[src/rtl/pipe_ctrl.sv]
// Pipeline sequencing controller for the five-stage core: per-stage enables and bubbles,
// HALT drain sequencing and a saturating stall-cycle counter.
module pipe_ctrl #(
  parameter int unsigned CNT_W        = 16,
  parameter int unsigned DRAIN_CYCLES = 3
) (
  input  logic             clk,
  input  logic             rst,
  input  logic             load_use,
  input  logic             br_taken,
  input  logic             halt_de,
  input  logic             imem_busy,
  input  logic             dmem_busy,
  output logic             pc_en,
  output logic             fd_en,
  output logic             de_en,
  output logic             em_en,
  output logic             mw_en,
  output logic             fd_flush,
  output logic             de_flush,
  output logic             mw_flush,
  output logic             halted,
  output logic [CNT_W-1:0] stall_cycles
);

  localparam int unsigned DW = (DRAIN_CYCLES + 1 > 1) ? $clog2(DRAIN_CYCLES + 1) : 1;

  typedef enum logic [1:0] {StRun, StHalting, StHalted} state_e;

  state_e           state_q, state_d;
  logic [DW-1:0]    drain_q, drain_d;
  logic [CNT_W-1:0] stall_q, stall_d;

  logic pc_c, fd_c, de_c, em_c, mw_c;
  logic fd_fl_c, de_fl_c, mw_fl_c, halted_c;

  always_comb begin
    pc_c     = 1'b1;
    fd_c     = 1'b1;
    de_c     = 1'b1;
    em_c     = 1'b1;
    mw_c     = 1'b1;
    fd_fl_c  = 1'b0;
    de_fl_c  = 1'b0;
    mw_fl_c  = 1'b0;
    halted_c = 1'b0;
    state_d  = state_q;
    drain_d  = drain_q;

    unique case (state_q)
      StRun: begin
        if (dmem_busy) begin
          // Freeze everything upstream of MEM; only MW advances, carrying a bubble.
          pc_c    = 1'b0;
          fd_c    = 1'b0;
          de_c    = 1'b0;
          em_c    = 1'b0;
          mw_fl_c = 1'b1;
        end else if (br_taken) begin
          fd_fl_c = 1'b1;
          de_fl_c = 1'b1;
        end else if (load_use) begin
          pc_c    = 1'b0;
          fd_c    = 1'b0;
          de_fl_c = 1'b1;
        end else if (halt_de) begin
          pc_c    = 1'b0;
          fd_fl_c = 1'b1;
          state_d = StHalting;
          drain_d = DW'(DRAIN_CYCLES - 1);
        end else if (imem_busy) begin
          pc_c    = 1'b0;
          fd_fl_c = 1'b1;
        end
      end

      StHalting: begin
        if (dmem_busy) begin
          pc_c    = 1'b0;
          fd_c    = 1'b0;
          de_c    = 1'b0;
          em_c    = 1'b0;
          mw_fl_c = 1'b1;
        end else begin
          pc_c    = 1'b0;
          fd_fl_c = 1'b1;
          de_fl_c = 1'b1;
          if (drain_q == '0) begin
            state_d = StHalted;
          end else begin
            drain_d = drain_q - DW'(1);
          end
        end
      end

      StHalted: begin
        pc_c     = 1'b0;
        fd_c     = 1'b0;
        de_c     = 1'b0;
        em_c     = 1'b0;
        mw_c     = 1'b0;
        halted_c = 1'b1;
      end

      default: state_d = StRun;
    endcase
  end

  always_comb begin
    stall_d = stall_q;
    if (state_q != StHalted && !pc_c && stall_q != '1) begin
      stall_d = stall_q + CNT_W'(1);
    end
  end

  always_ff @(posedge clk or negedge rst) begin
    if (!rst) begin
      state_q <= StRun;
      drain_q <= '0;
      stall_q <= '0;
    end else begin
      state_q <= state_d;
      drain_q <= drain_d;
      stall_q <= stall_d;
    end
  end

  // Reset forces every control low, including the RUN defaults.
  assign pc_en        = rst & pc_c;
  assign fd_en        = rst & fd_c;
  assign de_en        = rst & de_c;
  assign em_en        = rst & em_c;
  assign mw_en        = rst & mw_c;
  assign fd_flush     = rst & fd_fl_c;
  assign de_flush     = rst & de_fl_c;
  assign mw_flush     = rst & mw_fl_c;
  assign halted       = rst & halted_c;
  assign stall_cycles = stall_q;

endmodule

[config.mk]
export PLATFORM = asap7
export DESIGN_NAME = pipe_ctrl
export DESIGN_NICKNAME = d
export VERILOG_FILES = /design/src/rtl/pipe_ctrl.sv
export SDC_FILE = /design/constraint.sdc
export NUM_CORES = 1
export LEC_CHECK = 0
export BUFFER_PORTS_ARGS = -buffer_cell BUFx4_ASAP7_75t_R
export CAP_MARGIN = 20
export CORE_AREA = 1 1 7.6 7.8
export CORNER = WC
export CTS_CLUSTER_DIAMETER = 5
export CTS_CLUSTER_SIZE = 16
export DETAILED_ROUTE_END_ITERATION = 6
export DIE_AREA = 0 0 8.6 8.8
export PLACE_DENSITY = 0.68
export SYNTH_ARGS = -nofsm -noshare
export SYNTH_HDL_FRONTEND = slang
export SYNTH_SLANG_ARGS = --single-unit
[constraint.sdc]
# times in ps, capacitances in fF
create_clock -name clk -period 440 [get_ports clk]
set_clock_uncertainty 10 [all_clocks]
set_input_delay 22 -clock clk [delete_from_list [all_inputs] [get_ports clk]]
set_output_delay 22 -clock clk [all_outputs]
set_load 1 [all_outputs]
==> flow_summary.toml, run 1 <==
[route]
antenna_left = 0
via_per_inst = 5.43
first_iter_violations = 13
drt_wl_total_um = 321
drc = 0
firstDrtPassIters = 2
wl_per_cell_um = 1.35
vias = 1286

[min_path]
hold_class = "in -> reg"

[yosys]
synth-seq-cells = 20
ys_seq_area_share_pct = 44.9
synth.distinct_cells = 25
avgSynthCellArea_um2 = 0.143
syn-instance-count = 118
synth_warnings = 1
netlist_area_um2 = 16.9

[final_layout]
final_common_cell = "BUFx4"
most-common-layout-cells = "31 x BUFx4, 24 x BUFx2, 22 x INVx1"
n_antenna_cell = 0
area_growth_pct = 41.1
drive_gt1_share_pct = 45.5
nets = 198
regArea_um2 = 7.58
multi_input_area_um2 = 8.00
fillers = 241

[pwr]
power_frac_clock_pct = 8.2
combPwrFrac_pct = 59.0
p_sw_share_pct = 34.9
seqPwrFrac_pct = 32.9
p_total_mw = 0.217
ir_worst_vdd_mv = 1.96
powerDensity_nw_per_um2 = 9110
p_int_mw = 0.141
p_leak_nw = 237
net-switching-power_mw = 0.0757

[global_route]
grt_pass1_wl_um = 532
gr-total-overflow = 0
grt_max_degree = 21
first_global_vias = 1282
grt_usage_pct = 5.43

[cts]
clock-sinks = 20
numCtsBuffers = 3
clk_latency_ps = 68
htreeDepth = 1
root_buffer = "BUFx2"
clkSlewWorstSetupHoldPaths_ps = 52
cts_resized = 0
clock_path_buffers = 2
tritoncts = "done"

[place]
dpl.hpwl_um = 259
gp_congestion = 0.494
dp_slack_ps = 16.1
numPortBuffers = 31

[sta]
drv_slew = 0
hold_viol = 0
finalSetupTns_ps = 0
finalCriticalPeriod_ps = 426
setup_viol = 0
rsz0062_at_grt = "false"
max_freq_ghz = 2.35
setup_ws_ps = 14.2
finalCritPeriodShare_pct = 96.8
tightest_slew_ps = 138
slew_headroom_pct = 56.9

[floorplanning]
die_h_um = 8.80
die-area_um2 = 75.7
initial_core_util_pct = 39.9
die_w_um = 8.60
core_um2 = 42.3
rows = 24
ios = 32

[worst_setup_path]
crit_required_ps = 470
critPathLaunchType = "flop"
critPathCaptureType = "flop"
cp.arrival_ps = 456
critPathMaxFanout = 4
crit_type = "reg -> reg"

[run_status]
status = "finished clean"

[flow_run]
cap_violations = 0
-- routing by layer --
layer / wire (um) / part of all wire, % / vias up / global-route usage, %
M1: - / - / 511 / -
M2: 121 / 38 / 687 / 10.4
M3: 161 / 50 / 61 / 11.3
M4: 17 / 5.3 / 27 / 1.93
M5: 22 / 6.9 / 0 / 2.82
M6: 0 / 0 / 0 / 0
M7: 0 / 0 / - / 0
-- through the flow --
stage               instance area (um2)  util (%)  cells  hold WS, ps
finish                             23.8      56.3    237         13.2
global placement                   23.3      55.1    230         34.8
global route                       23.8      56.3    237         9.26
floorplan                          17.7         -    137        -16.2
detailed placement                 23.3      55.1    230         36.0
CTS                                23.8      56.1    236         13.7
-- synthesized netlist by cell type --
cell / number / area (um2)
AND2x2: 6 / 0.525
AND3x1: 6 / 0.525
AO211x2: 1 / 0.233
AO21x1: 2 / 0.175
AO22x1: 1 / 0.131
AOI211x1: 1 / 0.175
AOI21x1: 1 / 0.117
AOI221x1: 1 / 0.204
BUFx2: 4 / 0.292
DFFASRHQNx1: 20 / 7.58
INVx1: 22 / 0.962
NAND2x1: 2 / 0.175
NOR2x1: 5 / 0.437
OA211x2: 1 / 0.117
OA21x2: 5 / 0.510
OAI21x1: 5 / 0.583
OR2x2: 3 / 0.262
OR3x1: 9 / 0.787
OR4x1: 4 / 0.408
OR4x2: 3 / 0.350
OR5x1: 2 / 0.233
OR5x2: 2 / 0.262
TIEHIx1: 1 / 0.0437
XNOR2x1: 2 / 0.350
XNOR2x2: 9 / 1.44
-- flip-flops by register name, indices dropped and copies added (netlist names) --
| name | flops |
|---|---|
| stall_cycles | 16 |
| drain_q | 2 |
| state_q | 2 |
-- path summary, 6_finish.rpt --
path / cells after the start / end / from / slack (ps)
max: 5 / stall_cycles[14] / stall_cycles[3] / 14
min: 4 / drain_q[0] / dmem_busy / 13
max reg2reg: 5 / stall_cycles[14] / stall_cycles[3] / 14
min reg2reg: 1 / drain_q[0] / drain_q[0] / 82
max in group asynchronous: 3 / stall_cycles[1] / rst / 358
min in group asynchronous: 3 / state_q[0] / rst / 17
-- power by group through the flow --
stage	sequential (mW)	clock (mW)	combinational, mW
4_1_cts	0.0715	0.0179	0.128
5_1_grt	0.0725	0.0192	0.134
2_1_floorplan	0.0780	0	0.0723
3_3_place_gp	0.0724	0	0.126
3_5_place_dp	0.0729	0	0.127
6_report	0.0713	0.0177	0.128
-- final cells by class --
cell class | instances | share of cell area [%]
timing repair buffer | 53 | 20.1
sequential | 20 | 31.8
inverter | 22 | 4.04
tie | 20 | 3.67
multi-input combinational | 71 | 33.6
clock buffer | 3 | 0.918
tap | 48 | 5.88
-- cell families (layout without fill, tap and decap cells) --
logic type	after synthesis	in the layout	share of synthesized area (%)
AOI/OAI and AO/OA	18	18	13.3
xor gates and xnor gates	11	11	10.6
buffers and inverters	26	78	7.43
DFF	20	20	44.9
other	1	20	0.259
and+or+nand+nor	42	42	23.5
-- critical path, stage by stage, from the launching register on --
cell	delay [ps]
DFFASRHQNx1	102
OR4x2	81
OR2x2	47
OR3x1	60
OR5x1	77
XNOR2x1	21
-- timing repair --
item,4_1_cts,5_1_grt
hold buffers,3,0
hold endpoints to repair,21,0
endpoints found under the setup margin,0,1
setup buffers,0,1
No activity file was read; power rests on OpenSTA's default activity.
==> run 2: changes to the inputs <==
==> config.mk (replaced) <==
export PLATFORM = asap7
export DESIGN_NAME = pipe_ctrl
export DESIGN_NICKNAME = d
export VERILOG_FILES = /design/src/rtl/pipe_ctrl.sv
export SDC_FILE = /design/constraint.sdc
export NUM_CORES = 1
export LEC_CHECK = 0
export ABC_AREA = 0
export CAP_MARGIN = 20
export CORE_AREA = 1 1 7.6 7.8
export CORNER = WC
export CTS_CLUSTER_DIAMETER = 5
export CTS_CLUSTER_SIZE = 16
export DETAILED_ROUTE_END_ITERATION = 6
export DIE_AREA = 0 0 8.6 8.8
export DONT_BUFFER_PORTS = 1
export GPL_TIMING_DRIVEN = 0
export PLACE_DENSITY = 0.61
export SYNTH_ARGS = -nofsm -noshare
export SYNTH_HDL_FRONTEND = slang
export SYNTH_SLANG_ARGS = --single-unit
==> run 2 against run 1 <==
Net effect: combinational power down 23%; largest power group unchanged; worst hold slack worse by 13 ps; non-clock buffer count down 31; via count down 7.6%; register-to-register slack worse by 6 ps; wire length down 4.0%; sequential power up 3.1%; clock power down 2%.
==> flow_summary.toml, run 2 (synthesis gave the netlist of run 1 again) <==
[worst_setup_path]
crit_family = "simple AND/OR/NAND/NOR gates"
critPathCaptureType = "flop"
startpoint = "stall_cycles[0]"
worstPathCellList = "OR4x2, OR2x2, OR3x1, OR5x1, XNOR2x1"
crit_buf_inv = 0
critPathMaxFanout = 4
r2r_start = "stall_cycles[0]"
cp.depth = 5
cp.arrival_ps = 461
crit_type = "reg -> reg"
crit_required_ps = 469
critPathLaunchType = "flop"
reg2reg_slack_ps = 8
crit_path_end = "stall_cycles[14]"
r2r_end = "stall_cycles[14]"
reg2reg_depth = 5
crit_slowest_cell = "DFFASRHQNx1"
slowest_delay_ps = 102

[route]
vias = 1188
first_iter_violations = 24
firstDrtPassIters = 2
drt_wl_total_um = 308
via_per_inst = 5.77
wl_m3_um = 144
dr_wl_m4_um = 28
drc = 0
drt-m2-wl_um = 112
wl_per_cell_um = 1.50
antenna_left = 0

[sta]
setup_viol = 0
rsz0062_at_grt = "false"
max_freq_ghz = 2.31
slew_headroom_pct = 58.1
tightest_slew_ps = 134
finalSetupTns_ps = 0
finalCritPeriodShare_pct = 98.2
finalCriticalPeriod_ps = 432
drv_slew = 0
hold_viol = 0

[global_route]
first_global_vias = 1141
gr-total-overflow = 0
grt_max_degree = 21
grt_usage_pct = 5.28
grt_pass1_wl_um = 510

[final_layout]
most-common-layout-cells = "24 x BUFx2, 21 x INVx1, 20 x DFFASRHQNx1, 20 x TIEHIx1"
largest_register_ffs = 16
fillers = 231
fin_util_pct = 48.8
area_growth_pct = 22.4
drive_gt1_share_pct = 35.4
nets = 167
instances_no_fill = 206
n_antenna_cell = 0
fin_area_um2 = 20.7
final_common_cell = "BUFx2"

[pwr]
p_leak_nw = 174
powerDensity_nw_per_um2 = 9160
p_total_mw = 0.189
ir_worst_vdd_mv = 1.45

[cts]
htreeDepth = 1
clk_latency_ps = 67
numCtsBuffers = 3
tritoncts = "done"
clock_path_buffers = 2
clkSlewWorstSetupHoldPaths_ps = 49
root_buffer = "BUFx2"
clock-sinks = 20

[place]
dpl_cell_area_um2 = 19.1
gp_congestion = 0.483
dpl.hpwl_um = 228
numPortBuffers = 0
dp_cells = 185

[floorplanning]
die-area_um2 = 75.7
die_w_um = 8.60
die_h_um = 8.80
ios = 32
initial_core_util_pct = 39.9
core_um2 = 42.3
rows = 24

[flow_run]
cap_violations = 0

[run_status]
status = "finished clean"

[min_path]
hold_class = "in -> async"
==> run 2: cell types whose count changed in the layout (fill, tap and decap cells not counted), sizes merged <==
cell,change
BUF,-31
==> run 2: worst reg2reg max path, stage by stage (launching register included) <==
cell and delay (ps):
DFFASRHQNx1 102, OR4x2 81, OR2x2 48, OR3x1 62, OR5x1 81, XNOR2x1 21
==> run 2: worst min-delay path by stage <==
stage	startpoint	endpoint	depth (start not counted)
floorplan	rst	drain_q[0]	0
global placement	rst	drain_q[0]	0
detailed placement	rst	stall_cycles[5]	0
CTS	rst	stall_cycles[6]	3
global route	rst	stall_cycles[2]	3
finish	rst	stall_cycles[6]	3
==> run 2: power by group <==
| part | switching [mW] | total (mW) | leakage (nW) | internal (mW) |
|---|---|---|---|---|
| combinational | 0.0485 | 0.0987 | 121 | 0.0500 |
| sequential | 0.0110 | 0.0735 | 50.4 | 0.0624 |
| clock | 0.0118 | 0.0173 | 2.83 | 0.00553 |
==> run 2: metal layers <==
metal	global-route usage [%]	up-vias	share of wire, %
M1	-	450	-
M2	10.7	640	36
M3	10.4	70	47
M4	1.82	28	9.1
M5	2.87	0	7.8
M6	0	0	0
M7	0	-	0
==> run 2: final cells by class <==
type / instances / area (um2) / share of cell area [%]
buffer: 4 / 0.306 / 1.48
clock buffer: 3 / 0.219 / 1.06
inverter: 22 / 0.977 / 4.72
multi-input combinational: 71 / 8.00 / 38.7
sequential: 20 / 7.58 / 36.7
tap: 48 / 1.40 / 6.77
tie: 20 / 0.875 / 4.23
timing repair buffer: 18 / 1.31 / 6.35
==> run 2: what timing repair did <==
action | in CTS | in global routing
endpoints found under the hold margin | 24 | 0
cloned | 0 | 0
resized for setup | 1 | 0
setup buffers | 7 | 4
setup endpoints to repair | 15 | 6
pin swaps | 1 | 0
hold buffers | 7 | 0
==> run 2: metrics by stage <==
| stage | setup WS (ps) | hold slack (ps) |
|---|---|---|
| 3_3_place_gp | -27.4 | -15.1 |
| 5_1_grt | 0.586 | 3.36 |
| 4_1_cts | 4.63 | 0.881 |
| 3_5_place_dp | -31.1 | -15.3 |
| 6_report | 7.92 | 0.0169 |
| 2_1_floorplan | -9.75 | -16.2 |
==> run 3: changes to the inputs <==
--- a/config.mk
+++ b/config.mk
@@ -5,14 +5,14 @@
 export SDC_FILE = /design/constraint.sdc
 export NUM_CORES = 1
 export LEC_CHECK = 0
-export ABC_AREA = 0
+export ABC_AREA = 1
 export CAP_MARGIN = 20
-export CORE_AREA = 1 1 7.6 7.8
+export CORE_AREA = 1 1 8.6 8.8
 export CORNER = WC
 export CTS_CLUSTER_DIAMETER = 5
 export CTS_CLUSTER_SIZE = 16
 export DETAILED_ROUTE_END_ITERATION = 6
-export DIE_AREA = 0 0 8.6 8.8
+export DIE_AREA = 0 0 9.6 9.8
 export DONT_BUFFER_PORTS = 1
 export GPL_TIMING_DRIVEN = 0
 export PLACE_DENSITY = 0.61
==> run 3 against run 2 <==
Net effect: global-route usage grew 0.19 points; critical endpoint is now stall_cycles[10]; die area increased by 24%; power down 71%; final cell count increased by 31%; synthesized area is 32% higher; sequential power down 65%; utilization down 2.1 points; register-to-register slack gained 3 ps; critical path depth increased by 2; non-clock buffer count is 4 higher.
==> flow_summary.toml, run 3 <==
[run_status]
status = "finished clean"

[cts]
clock-sinks = 20
numCtsBuffers = 3
clock_path_buffers = 2
root_buffer = "BUFx2"
clk_latency_ps = 69
tritoncts = "done"
htreeDepth = 1
clkSlewWorstSetupHoldPaths_ps = 54

[worst_setup_path]
crit_required_ps = 475
critPathLaunchType = "flop"
critPathMaxFanout = 10
cp.arrival_ps = 464
crit_type = "reg -> reg"
critPathCaptureType = "flop"

[pwr]
power_frac_clock_pct = 44.9
seqPwrFrac_pct = 47.2
p_int_mw = 0.0386
net-switching-power_mw = 0.0158
p_leak_nw = 325
powerDensity_nw_per_um2 = 2050
combPwrFrac_pct = 7.9
p_total_mw = 0.0547
p_sw_share_pct = 28.9
ir_worst_vdd_mv = 0.985

[route]
antenna_left = 0
firstDrtPassIters = 2
dr_wl_m4_um = 53
drt-m2-wl_um = 156
via_per_inst = 5.60
drt_wl_total_um = 402
first_iter_violations = 15
vias = 1506
drc = 0
wl_m3_um = 179
wl_per_cell_um = 1.49

[yosys]
synth.distinct_cells = 28
synth-seq-cells = 20
synth_common_cells = "23 x INVx1, 20 x DFFASRHQNx1, 16 x NAND2x1"
avgSynthCellArea_um2 = 0.132
synth-main-ff-cell = "DFFASRHQNx1"
syn-instance-count = 170
ys_top_cells_by_area = "DFFASRHQNx1 34%, OAI21x1 7.8%, NAND2x1 6.3%, NOR2x1 5.9%, AND3x1 4.7%"
netlist_area_um2 = 22.4
synth_warnings = 1
synth_largest_area_cell = "DFFASRHQNx1"
synth_top_area_share_pct = 33.9
ys_seq_area_share_pct = 33.9
synth.most_common_cell = "INVx1"
async_reset_ff_share_pct = 100

[final_layout]
fin_area_um2 = 26.7
drive_gt1_share_pct = 31.5
largest_register_ffs = 16
fin_util_pct = 46.7
area_growth_pct = 19.4
final_common_cell = "BUFx2"
n_antenna_cell = 0
instances_no_fill = 269
most-common-layout-cells = "25 x BUFx2, 23 x INVx1, 20 x DFFASRHQNx1, 20 x TIEHIx1, 16 x NAND2x1"
nets = 221

[sta]
slew_headroom_pct = 57.3
hold_viol = 0
finalSetupTns_ps = 0
rsz0062_at_grt = "true"
whs_ps = 11.4
setup_viol = 0
setup_ws_ps = 10.7
tightest_slew_ps = 137
max_freq_ghz = 2.33
finalCriticalPeriod_ps = 429
drv_slew = 0
finalCritPeriodShare_pct = 97.6

[floorplanning]
die-area_um2 = 94.1
initial_core_util_pct = 39.1
die_h_um = 9.80
rows = 28
ios = 32
die_w_um = 9.60
core_um2 = 57.2

[min_path]
hold_class = "in -> reg"

[global_route]
gr-total-overflow = 0
grt_usage_pct = 5.47
grt_pass1_wl_um = 653
first_global_vias = 1435
grt_max_degree = 21

[place]
dpl_cell_area_um2 = 24.8
dp_cells = 245
gp_congestion = 0.498
dpl.hpwl_um = 305
numPortBuffers = 0
dp_slack_ps = -7.17

[flow_run]
cap_violations = 0
==> run 3: changes by cell type in the layout (fill, tap and decap cells not counted), sizes merged, moves of 6 or more <==
cell and delta:
AND3 +6, AOI21 +7, INV +6, NAND2 +20, NOR2 +16, OAI21 +10
OR3 -6, XNOR2 -11, XOR2 +7
==> run 3: kinds of logic (layout without fill, tap and decap cells) <==
| kind of cell | count (synthesis) | count (layout) | share of synthesized area [%] |
|---|---|---|---|
| DFF | 20 | 20 | 33.9 |
| and+or+nand+nor | 77 | 77 | 36.0 |
| AOI/OAI and AO/OA | 31 | 31 | 15.6 |
| xor gates and xnor gates | 7 | 7 | 5.08 |
| other | 1 | 20 | 0.196 |
| buffers and inverters | 34 | 58 | 9.19 |
==> run 3: final timing paths <==
path	startpoint	endpoint	slack, ps	cells after the start
setup / recovery	stall_cycles[3]	stall_cycles[10]	11	7
min in group asynchronous	rst	stall_cycles[10]	19	4
hold / removal	dmem_busy	drain_q[1]	11	5
max in group asynchronous	rst	drain_q[1]	361	4
setup reg to reg	stall_cycles[3]	stall_cycles[10]	11	7
hold reg to reg	stall_cycles[6]	stall_cycles[6]	90	1
==> run 3: final cells by class <==
type / count / area, um2
inverter: 28 / 1.36
buffer: 6 / 0.729
multi-input combinational: 115 / 12.7
clock buffer: 4 / 0.394
timing repair buffer: 20 / 1.46
sequential: 20 / 7.58
tap: 56 / 1.63
fill: 321 / 30.4
tie: 20 / 0.875
==> run 3: repair_timing <==
item	in CTS	in global routing
resized for setup	0	2
setup buffers	2	6
setup endpoints to repair	9	14
hold endpoints to repair	26	0
hold buffers	12	0
pin swaps	0	0
==> run 3: power by group through the flow <==
stage | Sequential, mW | Clock, mW | Combinational [mW]
finish | 0.0258 | 0.0246 | 0.00433
global route | 0.0258 | 0.0264 | 0.00465
CTS | 0.0258 | 0.0250 | 0.00431
detailed placement | 0.0267 | 0 | 0.00224
global placement | 0.0267 | 0 | 0.00225
floorplan | 0.0267 | 0 | 0.00218
==> run 3: per-layer routing <==
metal / share of wire, % / global-route usage, % / vias to the layer above
M7: 0 / 0 / -
M6: 0 / 0 / 0
M5: 3.0 / 1.56 / 0
M4: 13 / 2.64 / 16
M3: 45 / 9.99 / 71
M2: 39 / 12.7 / 818
M1: - / - / 601
==> run 3: worst max-delay path: stages, from the launching register on <==
cell         delay, ps
DFFASRHQNx1        130
NOR2x1              34
NAND2x1             33
NOR3x1              43
AOI21x1             53
BUFx6f              53
OAI21x1             26
NAND2x2             21
